$ cat config.mk
export PLATFORM = ihp-sg13g2
export DESIGN_NAME = rca_seq_ctrl
export DESIGN_NICKNAME = d
export VERILOG_FILES = /design/src/rtl/rca_seq_ctrl.sv
export SDC_FILE = /design/constraint.sdc
export NUM_CORES = 1
export LEC_CHECK = 0
export BUFFER_PORTS_ARGS = -buffer_cell sg13g2_buf_4
export CAP_MARGIN = 25
export CORE_ASPECT_RATIO = 1.5
export CORE_MARGIN = 30
export CORE_UTILIZATION = 40
export CTS_CLUSTER_DIAMETER = 150
export DETAILED_ROUTE_END_ITERATION = 6
export GPL_TIMING_DRIVEN = 0
export MAX_ROUTING_LAYER = Metal4
export SLEW_MARGIN = 40
export SYNTH_ARGS = -nofsm -noshare
export SYNTH_HDL_FRONTEND = slang
export SYNTH_SLANG_ARGS = --single-unit
$ cat constraint.sdc
create_clock -name clk -period 4.2 [get_ports clk]
set_clock_uncertainty 0.15 [all_clocks]
set_input_delay 0.21 -clock clk [delete_from_list [all_inputs] [get_ports clk]]
set_output_delay 0.21 -clock clk [all_outputs]
set_load 0.05 [all_outputs]
$ cat src/rtl/rca_seq_ctrl.sv
// ---------------------------------------------------------------------------
// rca_seq_ctrl : multi-precision add/subtract sequencer
//
// Purpose:
//   Performs WORDS*N-bit additions and subtractions using a single shared
//   N-bit ripple-carry adder. Operands are accepted through a valid/ready
//   handshake and processed one N-bit word per clock, least significant word
//   first. The carry is held in a register between words. The full-width
//   result, carry-out and signed overflow are returned through a second
//   valid/ready handshake.
//
// Ports:
//   clk          rising-edge clock
//   rst          asynchronous reset, active-high
//   start_valid  command and operands present
//   start_ready  controller can accept a command (IDLE only)
//   op_a, op_b   W-bit operands, sampled only at the accept edge
//   cin          carry-in for add mode, ignored when sub=1
//   sub          1: A - B computed as A + ~B + 1; 0: A + B + cin
//   res_valid    result, cout and overflow are valid (DONE)
//   res_ready    consumer takes the result
//   result       W-bit sum or difference
//   cout         carry out of the MSB (sub mode: 1 = no borrow)
//   overflow     two's-complement signed overflow
//   busy         high while in RUN or DONE
//
// Also contains rca, the purely combinational N-bit ripple-carry adder.
// ---------------------------------------------------------------------------

module rca #(
  parameter int N = 4
) (
  input  logic [N-1:0] a,
  input  logic [N-1:0] b,
  input  logic         cin,
  output logic [N-1:0] sum,
  output logic         cout
);

  logic [N:0] w_carry;

  assign w_carry[0] = cin;

  // One full adder per bit, with the carry rippling from bit 0 upward.
  for (genvar gi = 0; gi < N; gi++) begin : g_fa
    assign sum[gi]       = a[gi] ^ b[gi] ^ w_carry[gi];
    assign w_carry[gi+1] = (a[gi] & b[gi]) | (w_carry[gi] & (a[gi] ^ b[gi]));
  end

  assign cout = w_carry[N];

endmodule

module rca_seq_ctrl #(
  parameter int N     = 4,
  parameter int WORDS = 4
) (
  input  logic               clk,
  input  logic               rst,
  input  logic               start_valid,
  output logic               start_ready,
  input  logic [N*WORDS-1:0] op_a,
  input  logic [N*WORDS-1:0] op_b,
  input  logic               cin,
  input  logic               sub,
  output logic               res_valid,
  input  logic               res_ready,
  output logic [N*WORDS-1:0] result,
  output logic               cout,
  output logic               overflow,
  output logic               busy
);

  localparam int W  = N * WORDS;
  localparam int IW = (WORDS > 1) ? $clog2(WORDS) : 1;

  localparam logic [IW-1:0] IDX_ZERO = '0;
  localparam logic [IW-1:0] IDX_ONE  = IW'(1);
  localparam logic [IW-1:0] IDX_LAST = IW'(WORDS - 1);

  typedef enum logic [1:0] {
    IDLE,
    RUN,
    DONE
  } state_t;

  state_t        r_state;
  logic [W-1:0]  r_a;
  logic [W-1:0]  r_b;
  logic          r_carry;
  logic [IW-1:0] r_idx;
  logic [W-1:0]  r_result;
  logic          r_cout;
  logic          r_overflow;
  logic          r_res_valid;
  logic          r_start_ready;
  logic          r_busy;

  logic [31:0]   w_base;
  logic [N-1:0]  w_a_word;
  logic [N-1:0]  w_b_word;
  logic [N-1:0]  w_sum;
  logic          w_cout;
  logic          w_last;

  // The word currently being worked on is selected by the index, so the
  // single narrow adder always sees word[index] of A and the effective B.
  assign w_base   = 32'(r_idx) * N;
  assign w_a_word = r_a[w_base +: N];
  assign w_b_word = r_b[w_base +: N];
  assign w_last   = (r_idx == IDX_LAST);

  rca #(.N(N)) u_rca (
    .a    (w_a_word),
    .b    (w_b_word),
    .cin  (r_carry),
    .sum  (w_sum),
    .cout (w_cout)
  );

  // Controller and datapath registers in one block. In IDLE the operands are
  // captured and B is inverted up front for subtraction, with the carry
  // preloaded to 1, so RUN only ever adds. RUN writes one result word per
  // edge and forwards the adder carry to the next word. On the last word the
  // carry-out and signed overflow are registered from the MSB word: overflow
  // happens when both MSBs agree but the sum MSB differs from them. DONE
  // holds everything stable until the consumer takes the result.
  always_ff @(posedge clk or posedge rst) begin
    if (rst) begin
      r_state       <= IDLE;
      r_a           <= '0;
      r_b           <= '0;
      r_carry       <= 1'b0;
      r_idx         <= IDX_ZERO;
      r_result      <= '0;
      r_cout        <= 1'b0;
      r_overflow    <= 1'b0;
      r_res_valid   <= 1'b0;
      r_start_ready <= 1'b1;
      r_busy        <= 1'b0;
    end else begin
      case (r_state)
        IDLE: begin
          if (start_valid) begin
            r_a           <= op_a;
            r_b           <= sub ? ~op_b : op_b;
            r_carry       <= sub ? 1'b1 : cin;
            r_idx         <= IDX_ZERO;
            r_start_ready <= 1'b0;
            r_busy        <= 1'b1;
            r_state       <= RUN;
          end
        end
        RUN: begin
          r_result[w_base +: N] <= w_sum;
          r_carry               <= w_cout;
          if (w_last) begin
            r_cout      <= w_cout;
            r_overflow  <= (r_a[W-1] == r_b[W-1]) && (w_sum[N-1] != r_a[W-1]);
            r_idx       <= IDX_ZERO;
            r_res_valid <= 1'b1;
            r_state     <= DONE;
          end else begin
            r_idx <= r_idx + IDX_ONE;
          end
        end
        DONE: begin
          if (res_ready) begin
            r_res_valid   <= 1'b0;
            r_start_ready <= 1'b1;
            r_busy        <= 1'b0;
            r_state       <= IDLE;
          end
        end
        default: begin
          r_res_valid   <= 1'b0;
          r_start_ready <= 1'b1;
          r_busy        <= 1'b0;
          r_idx         <= IDX_ZERO;
          r_state       <= IDLE;
        end
      endcase
    end
  end

  assign start_ready = r_start_ready;
  assign res_valid   = r_res_valid;
  assign result      = r_result;
  assign cout        = r_cout;
  assign overflow    = r_overflow;
  assign busy        = r_busy;

endmodule

==> summary.txt, run 1 <==
Critical path
  • Worst setup SP type: flip-flop
  • CP Launch Point: r_idx[0]
  • CP Data Arrival Time: 1.95 ns
  • FF-to-FF End: result[11]
  • Setup crit end: result[11]
  • Reg2Reg Depth: 9
  • Worst R2R Setup Slack: 2.31 ns
  • Critical path type: reg2reg
  • Crit Path Max Fanout: 8
  • CP Data Required Time: 4.26 ns
  • FF-to-FF Start: r_idx[0]
  • Worst setup EP type: flip-flop

GRT
  • Congestion Overflow GR: 0
  • Pin count of the biggest net entering global routing: 17
  • First-pass GRT wire length: 16,000 um
  • Vias in the first global route: 2,197
  • GRT Total Usage: 7.02%
  • Initial antenna violation count: 0

Yosys
  • Seq/Total Area, Yosys: 56.5%
  • Syn_area_per_cell: 22.1 um2
  • Yosys cell types: 26
  • Top FF cell, synth: dfrbpq_1
  • Mapped cell area: 5030 um2
  • Syn. warnings: 1
  • Seq cells post-synth: 58
  • Gate Count Post-Synth: 228
  • Mapped Nets: 266

Power
  • Sw Share: 30.3%
  • Comb power frac: 40.6%
  • Pleak: 400 nW
  • Clock power share: 15.9%
  • Flop pwr share: 43.5%
  • VDD IR max: 3.97 mV
  • Tot Pwr: 2.83 mW
  • P_sw: 856 uW
  • Pwr/cell area: 405 nW/um2
  • Internal power: 1.97 mW

Timing
  • Minimum clock period: 1.89 ns
  • Final Hold Viols: 0
  • Unrepaired setup endpoints after global routing: no
  • Fin worst setup slack: 2.31 ns
  • Crit share post-route: 45.0%
  • Setup TNS: 0 ns
  • Max-fanout violation count: 1
  • Worst Tran Pin Value: 0.384 ns
  • Max-Slew Margin vs Limit: 84.7%
  • Final Setup Violations: 0
  • Final Max Tran Viols: 0
  • Fmax: 0.530 GHz

Place
  • Placer Congestion: 0.634
  • DP HPWL: 8040 um
  • Worst slack at placement: 2.32 ns
  • Buffers on Ports: 57

Run
  • Max Cap Viol: 0

Cells and area
  • Filler cell count: 652
  • Ant diodes: 0
  • Footprint of the multi-input gates: 1970 um2
  • Sequential cell area: 2840 um2
  • Most frequent cells in the layout: buf_4 (59), dfrbpq_1 (58), dlygate4sd3_1 (35)
  • Share of cells above drive strength 1: 21.9%
  • Most common cell after layout, fill and taps aside: buf_4
  • P&R area growth vs syn: 38.9%
  • Nets: 395

Route
  • WL Metal2: 6030 um
  • DR vias: 2,044
  • DR WL/cell: 28.6 um
  • DRT iter0 DRCs: 64
  • 1st-pass router iterations: 4
  • Routed vias/inst: 5.66
  • Routed Antenna Nets: 0
  • Remaining DRCs: 0
  • Overall routed net length: 10,300 um
  • WL Metal4: 192 um
  • WL Metal3: 4120 um

Status
  • Failing checks: fanout limit
  • Status: finished, violations left

Die
  • Starting Density: 40.5%
  • Row count: 36
  • Die height: 197 um
  • Die width: 152 um
  • Core area: 12,400 um2
  • # Taps: 0
  • IO Pins: 59
  • Die Area: 29,900 um2

Hold path
  • Hold Path Class: in2reg

Clock tree
  • CTS tree: built
  • Cts repair resizes: 0
  • CTS Sinks: 58
  • Worst-Skew Late Latency: 0.33 ns
  • Setup Fix Bufs, Post-CTS: 0
  • Clock slew at reported path FFs: 0.03 ns
  • Total CTS buffers: 17
  • Root Buffer: buf_4
  • Hold-fix buffers, CTS: 35
  • Clock Path Buffers: 2
  • H-tree Lvls: 4
==> Yosys cell counts (3+ instances only) <==
library cell / number / area (um2)
xnor2_1: 23 / 334
mux2_1: 32 / 581
a21o_1: 3 / 38.1
nand3_1: 3 / 27.2
nor2_1: 25 / 181
buf_1: 10 / 72.6
nor3_1: 4 / 36.3
nand2_1: 7 / 50.8
or2_1: 3 / 27.2
o21ai_1: 7 / 63.5
and2_1: 3 / 27.2
inv_1: 9 / 49.0
a21oi_1: 20 / 181
mux4_1: 8 / 305
dfrbpq_1: 58 / 2840
==> worst max-delay path, cell delays in order (launching register included) <==
cell and delay, ns:
dfrbpq_1 0.21, buf_16 0.10, buf_8 0.07, buf_1 0.21, mux4_1 0.34, a22oi_1 0.15
nand2_1 0.09, o21ai_1 0.15, nor2_1 0.14, mux2_1 0.14
==> sequential cells by signal (all words and copies together) (netlist names) <==
register     cells
busy             1
cout             1
overflow         1
r_a             16
r_b             16
r_carry          1
r_idx            2
r_state          2
res_valid        1
result          16
start_ready      1
==> cell type report <==
cell class | count | share of cell area, %
clock inverters | 6 | 0.468
clock buffers | 17 | 5.61
plain buffers | 14 | 2.36
inverters | 9 | 0.701
flip-flops and latches | 58 | 40.7
repair buffers | 110 | 21.9
multi-input cells | 147 | 28.3
==> metrics by stage <==
stage	utilization, %	instance area [um2]	cells	hold WS, ns
finish	56.3	6980	361	0.0988
floorplan	-	5030	228	0.131
detailed placement	48.2	5990	303	0.134
CTS	56.3	6980	361	0.0840
global placement	47.2	5860	285	0.126
global route	56.3	6980	361	0.0784
==> worst min path at each step <==
stage / slack (ns) / endpoint / start / cells past startpoint
floorplan: 0.13 / r_b[4] / r_b[4] / 2
global placement: 0.13 / cout / cout / 2
detailed placement: 0.13 / cout / cout / 2
CTS: 0.08 / r_b[7] / sub / 3
global route: 0.08 / r_b[7] / sub / 3
finish: 0.1 / r_b[7] / sub / 3
==> power by group through the flow <==
stage	combinational (mW)	sequential, mW	clock [mW]
global route	1.25	1.25	0.484
floorplan	0.684	1.36	0
finish	1.15	1.23	0.449
detailed placement	1.13	1.24	0
global placement	1.11	1.24	0
CTS	1.16	1.23	0.458
==> cell families after synthesis <==
logic type                Yosys count  synth area share (%)
AOI/OAI and AO/OA                  34                  6.71
xor gates and xnor gates           24                  6.93
buffers and inverters              23                  4.26
DFF                                58                  56.5
muxes                              40                  17.6
and+or+nand+nor                    49                  8.01
==> routing by layer <==
metal   share of wire, %  vias up  global-route usage (%)
Metal1                 -     1109                       -
Metal5                 0        -                       -
Metal4               1.9        0                       0
Metal2                58      904                    14.1
Metal3                40       31                    6.97
(Power assumes the default switching activity.)
==> run 2, diff against run 1 <==
==> constraint.sdc (replaced) <==
create_clock -name clk -period 1.9 [get_ports clk]
set_clock_uncertainty 0.15 [all_clocks]
set_input_delay 0.095 -clock clk [delete_from_list [all_inputs] [get_ports clk]]
set_output_delay 0.095 -clock clk [all_outputs]
set_load 0.05 [all_outputs]
==> summary.txt, run 2 (synthesized netlist as in run 1, its figures left out) <==
Status
  • Status: finished, violations left
  • Failing checks: fanout limit

Clock tree
  • Clock Path Buffers: 2 (unchanged)
  • Worst-Skew Late Latency: 0.33 ns (about the same)
  • CTS Sinks: 58 (unchanged)
  • CTS tree: built
  • Root Buffer: buf_4
  • H-tree Lvls: 4 (unchanged)
  • Total CTS buffers: 17 (unchanged)
  • Clock slew at reported path FFs: 0.03 ns (about the same)

Die
  • Row count: 36 (unchanged)
  • IO Pins: 59 (unchanged)
  • # Taps: 0 (unchanged)
  • Die Area: 29,900 um2 (unchanged)
  • Die width: 152 um (unchanged)
  • Core area: 12,400 um2 (unchanged)
  • Starting Density: 40.5% (unchanged)
  • Die height: 197 um (unchanged)

GRT
  • First-pass GRT wire length: 16,200 um (+1.4%)
  • Pin count of the biggest net entering global routing: 17 (unchanged)
  • Global-route Metal3 utilization: 7.01% (+0.046 points)
  • GRT busiest layer: Metal2
  • Metal4 Usage GRT: 0% (unchanged)
  • GRT Total Usage: 7.09% (+0.069 points)
  • Initial antenna violation count: 0 (unchanged)
  • Metal2 GRT Util: 14.3% (+0.17 points)
  • Congestion Overflow GR: 0 (unchanged)
  • Vias in the first global route: 2,216 (+0.86%)

Critical path
  • Worst setup SP type: flip-flop
  • Worst setup EP type: flip-flop
  • Crit-path cells: buf_16, buf_8, buf_2, mux4_1, a22oi_1, nand2_1, o21ai_1, nor2_2, mux2_1
  • Crit Path Max Fanout: 8 (unchanged)
  • CP Data Required Time: 1.96 ns (-2.30 ns)
  • Critical path's top delay family: multiplexers
  • WP buf/inv: 3 (unchanged)
  • Slowest-stage cell, CP: mux4_1
  • CP Data Arrival Time: 1.87 ns (-0.08 ns)
  • Crit-path max cell delay: 0.30 ns (-0.04 ns)
  • Critical path type: reg2reg

Power
  • VDD IR max: 6.85 mV (+73%)
  • Pwr/cell area: 886 nW/um2 (+120%)
  • Pleak: 395 nW (-1.4%)
  • Tot Pwr: 6.31 mW (+120%)

Timing
  • Max-Slew Margin vs Limit: 84.8% (+0.096 points)
  • Final Max Tran Viols: 0 (unchanged)
  • Minimum clock period: 1.81 ns (-0.0817 ns)
  • Crit share post-route: 95.1% (+50 points)
  • Max-fanout violation count: 1 (unchanged)
  • Final Setup Violations: 0 (unchanged)
  • Worst Tran Pin Value: 0.381 ns (-0.00240 ns)
  • Fmax: 0.553 GHz (+4.5%)
  • WHS: 0.0929 ns (-0.00597 ns)
  • Final Hold Viols: 0 (unchanged)

Hold path
  • Hold Path Class: in2async

Route
  • DR WL/cell: 28.5 um (-0.48%)
  • Remaining DRCs: 0 (unchanged)
  • Routed Antenna Nets: 0 (unchanged)
  • 1st-pass router iterations: 4 (unchanged)
  • Routed vias/inst: 5.63 (-0.62%)
  • DR vias: 2,082 (+1.9%)
  • DRT iter0 DRCs: 69 (+7.8%)
  • Overall routed net length: 10,500 um (+2.0%)

Cells and area
  • Final Util: 57.4% (+1.1 points)
  • Share of cells above drive strength 1: 22.2% (+0.28 points)
  • Most frequent cells in the layout: buf_4 (59), dfrbpq_1 (58), dlygate4sd3_1 (42)
  • Most common cell after layout, fill and taps aside: buf_4
  • P&R area growth vs syn: 41.6%
  • Nets: 404 (+2.3%)
  • Ant diodes: 0 (unchanged)

Place
  • DP HPWL: 8040 um (unchanged)
  • Buffers on Ports: 57 (unchanged)
  • Placer Congestion: 0.634 (unchanged)

Run
  • Max Cap Viol: 0 (unchanged)
run 2: cell types whose count changed in the layout (fill, tap and decap cells not counted), sizes merged:
cell         before  now
buf             106  108
dlygate4sd3      35   42
run 2: through the flow:
step	setup TNS [ns]	worst slack, ns	cell area [um2]	std cells
after floorplan	0	0.430	5030	228
after global placement	0	0.0165	5860	285
after detailed placement	0	0.0176	5990	303
after CTS	0	0.0591	7100	368
after global routing	-0.0159	-0.00894	7120	370
final	0	0.0932	7120	370
run 2: layout make-up:
| class | count | area (um2) |
|---|---|---|
| Clock buffer | 17 | 392 |
| Sequential cell | 58 | 2840 |
| Inverter | 9 | 49.0 |
| Fill cell | 643 | 5290 |
| Multi-Input combinational cell | 147 | 1980 |
| Buffer | 14 | 165 |
| Timing Repair Buffer | 119 | 1660 |
| Clock inverter | 6 | 32.7 |
run 2: worst reg2reg max path, stage delays in order, from the launching register on:
cell      delay (ns)
dfrbpq_1        0.21
buf_16          0.10
buf_8           0.08
buf_2           0.14
mux4_1          0.30
a22oi_1         0.15
nand2_1         0.09
o21ai_1         0.20
nor2_2          0.12
mux2_1          0.14
run 2: what timing repair did:
item	CTS	global route
hold buffers	42	0
hold endpoints to repair	39	0
endpoints found under the setup margin	1	4
gates resized for setup	1	2
cloned	0	0
pin swaps	0	0
setup buffers	0	2
run 2: path summary, 6_finish.rpt:
check                           slack [ns]  cells past startpoint         end      from
worst max-delay path                  0.09                      9  result[11]  r_idx[0]
worst min-delay path                  0.09                      4      r_b[7]       rst
worst max register to register        0.09                      9  result[11]  r_idx[0]
worst min register to register        0.14                      2        cout      cout
max in group asynchronous             0.96                      6      r_a[8]       rst
min in group clk                      0.13                      4     r_b[14]       sub
run 2: metal layers:
metal	wire length (um)	up-vias
Metal5	0	-
Metal2	6230	930
Metal1	-	1126
Metal4	185	0
Metal3	4130	26
run 2: report_power, final:
part,internal [mW],switching (mW),total (mW)
combinational,1.25,1.35,2.60
clock,0.642,0.347,0.990
sequential,2.50,0.218,2.72
==> run 3, diff against run 2 <==
--- a/config.mk
+++ b/config.mk
@@ -7,13 +7,17 @@
 export LEC_CHECK = 0
 export BUFFER_PORTS_ARGS = -buffer_cell sg13g2_buf_4
 export CAP_MARGIN = 25
+export CELL_PAD_IN_SITES_DETAIL_PLACEMENT = 1
+export CELL_PAD_IN_SITES_GLOBAL_PLACEMENT = 2
 export CORE_ASPECT_RATIO = 1.5
 export CORE_MARGIN = 30
 export CORE_UTILIZATION = 40
+export CTS_BUF_LIST = sg13g2_buf_4 sg13g2_buf_8
 export CTS_CLUSTER_DIAMETER = 150
 export DETAILED_ROUTE_END_ITERATION = 6
 export GPL_TIMING_DRIVEN = 0
 export MAX_ROUTING_LAYER = Metal4
+export PLACE_DENSITY_LB_ADDON = 0.1
 export SLEW_MARGIN = 40
 export SYNTH_ARGS = -nofsm -noshare
 export SYNTH_HDL_FRONTEND = slang
==> summary.txt, run 3 (synthesized netlist as in run 1, its figures left out) <==
Status
  • Status: finished, violations left
  • Failing checks: fanout limit

Place
  • Placer Congestion: 0.628 (-0.93%)
  • Cells after DPL: 303 (unchanged)
  • DP HPWL: 8700 um (+8.2%)
  • Buffers on Ports: 57 (unchanged)
  • Worst slack at placement: 0.0101 ns (-0.00755 ns)

Clock tree
  • Clock slew at reported path FFs: 0.03 ns (about the same)
  • Clock Path Buffers: 2 (unchanged)
  • Total CTS buffers: 17 (unchanged)
  • H-tree Lvls: 4 (unchanged)
  • CTS Sinks: 58 (unchanged)
  • Root Buffer: buf_4
  • Worst-Skew Late Latency: 0.33 ns (about the same)
  • CTS tree: built

Power
  • VDD IR max: 12.4 mV (+81%)
  • Pwr/cell area: 890 nW/um2 (+0.40%)
  • Pleak: 366 nW (-7.3%)

Cells and area
  • Most frequent cells in the layout: buf_4 (60), dfrbpq_1 (58), dlygate4sd3_1 (42)
  • Filler cell count: 737 (+15%)
  • P&R area growth vs syn: 41.8%
  • Nets: 405 (+0.25%)
  • Post-Layout Cell Count: 371 (+0.27%)
  • Ant diodes: 0 (unchanged)
  • Share of cells above drive strength 1: 22.1% (-0.060 points)
  • Final Util: 57.5% (+0.10 points)
  • Most common cell after layout, fill and taps aside: buf_4

Critical path
  • Crit-path max cell delay: 0.21 ns (-0.09 ns)
  • CP Data Arrival Time: 1.79 ns (-0.08 ns)
  • Most used cell, CP: buf_2
  • Worst setup SP type: flip-flop
  • Slowest-stage cell, CP: mux4_1
  • Reg2Reg Depth: 9 (unchanged)
  • WP buf/inv: 3 (unchanged)
  • Critical path's top delay family: buffers and inverters
  • Critical path type: reg2reg
  • Crit-path cells: buf_2, buf_4, buf_2, mux4_1, a22oi_1, nand2_1, o21ai_1, nor2_2, mux2_1
  • Worst setup EP type: flip-flop
  • CP Data Required Time: 1.96 ns (about the same)
  • Worst path depth: 9 (unchanged)
  • Crit Path Max Fanout: 8 (unchanged)

Route
  • DRT iter0 DRCs: 65 (-5.8%)
  • Overall routed net length: 11,200 um (+6.0%)
  • 1st-pass router iterations: 4 (unchanged)
  • DR vias: 2,080 (-0.096%)
  • Remaining DRCs: 0 (unchanged)
  • Routed Antenna Nets: 0 (unchanged)
  • Routed vias/inst: 5.61 (-0.37%)
  • DR WL/cell: 30.1 um (+5.7%)

Timing
  • Crit share post-route: 91.2% (-3.9 points)
  • Final Max Tran Viols: 0 (unchanged)
  • Minimum clock period: 1.73 ns (-0.0740 ns)
  • Worst Tran Pin Value: 0.485 ns (+0.103 ns)
  • Final Hold Viols: 0 (unchanged)
  • Setup TNS: 0 ns (unchanged)
  • Fin worst setup slack: 0.167 ns (+0.0740 ns)
  • WHS: 0.0157 ns (-0.0772 ns)
  • Max-Slew Margin vs Limit: 80.7% (-4.1 points)
  • Max-fanout violation count: 1 (unchanged)
  • Final Setup Violations: 0 (unchanged)
  • Fmax: 0.577 GHz (+4.3%)
  • Unrepaired setup endpoints after global routing: no

Die
  • Row count: 36 (unchanged)
  • Starting Density: 40.5% (unchanged)
  • Die Area: 29,900 um2 (unchanged)
  • Core area: 12,400 um2 (unchanged)
  • Die width: 152 um (unchanged)
  • IO Pins: 59 (unchanged)
  • Die height: 197 um (unchanged)
  • # Taps: 0 (unchanged)

GRT
  • Initial antenna violation count: 0 (unchanged)
  • Pin count of the biggest net entering global routing: 17 (unchanged)
  • Vias in the first global route: 2,375 (+7.2%)
  • First-pass GRT wire length: 17,500 um (+7.6%)
  • Congestion Overflow GR: 0 (unchanged)
  • GRT Total Usage: 7.51% (+0.42 points)

Hold path
  • Hold Path Stages: 3
  • Hold Path Class: in2reg

Run
  • Max Cap Viol: 0 (unchanged)
==> run 3: final cells by class <==
| type | count | area, um2 | area share (%) |
|---|---|---|---|
| sequential | 58 | 2840 | 39.8 |
| multi-input combinational | 147 | 1980 | 27.7 |
| timing repair buffer | 120 | 1670 | 23.5 |
| clock buffer | 17 | 392 | 5.49 |
| buffer | 14 | 165 | 2.31 |
| inverter | 9 | 49.0 | 0.687 |
| clock inverter | 6 | 32.7 | 0.458 |
==> run 3: power by group <==
| group | total, mW | internal, mW | switching (mW) |
|---|---|---|---|
| clock | 0.993 | 0.642 | 0.351 |
| sequential | 2.72 | 2.50 | 0.219 |
| combinational | 2.63 | 1.26 | 1.37 |
| total | 6.35 | 4.41 | 1.94 |
==> run 3: timing repair <==
item / CTS / global route
setup buffers: 1 / 2
hold buffers: 42 / 0
endpoints found under the hold margin: 39 / 0
pin swaps: 0 / 3
gates resized for setup: 1 / 3
endpoints found under the setup margin: 3 / 5
cloned: 0 / 0
==> run 3: worst reg2reg max path, delay by kind of cell (launching register included) <==
family,cells,stage delay (ns)
simple gates,2,0.19
mux,2,0.34
flops,1,0.17
buf+inv,3,0.42
compound gates,2,0.34
==> run 3: path summary, 6_finish.rpt <==
path / start / end / slack [ns]
hold / removal: sub / r_b[3] / 0.02
setup reg to reg: r_idx[1] / result[7] / 0.17
hold reg to reg: cout / cout / 0.14
setup / recovery: r_idx[1] / result[7] / 0.17
max in group asynchronous: rst / result[14] / 0.66
min in group asynchronous: rst / r_b[9] / 0.37
==> run 3: metrics by stage <==
step / cell area [um2] / total power [mW]
after floorplan: 5030 / 4.52
after global placement: 5860 / 5.21
after detailed placement: 5990 / 5.30
after CTS: 7110 / 6.39
after global routing: 7130 / 6.71
final: 7130 / 6.35
==> run 3: layer usage <==
layer	GRT usage, %	up-vias	wire, um
Metal4	0.121	0	171
Metal2	14.3	932	6540
Metal3	7.93	17	4470
Metal1	-	1131	-
Metal5	-	-	0
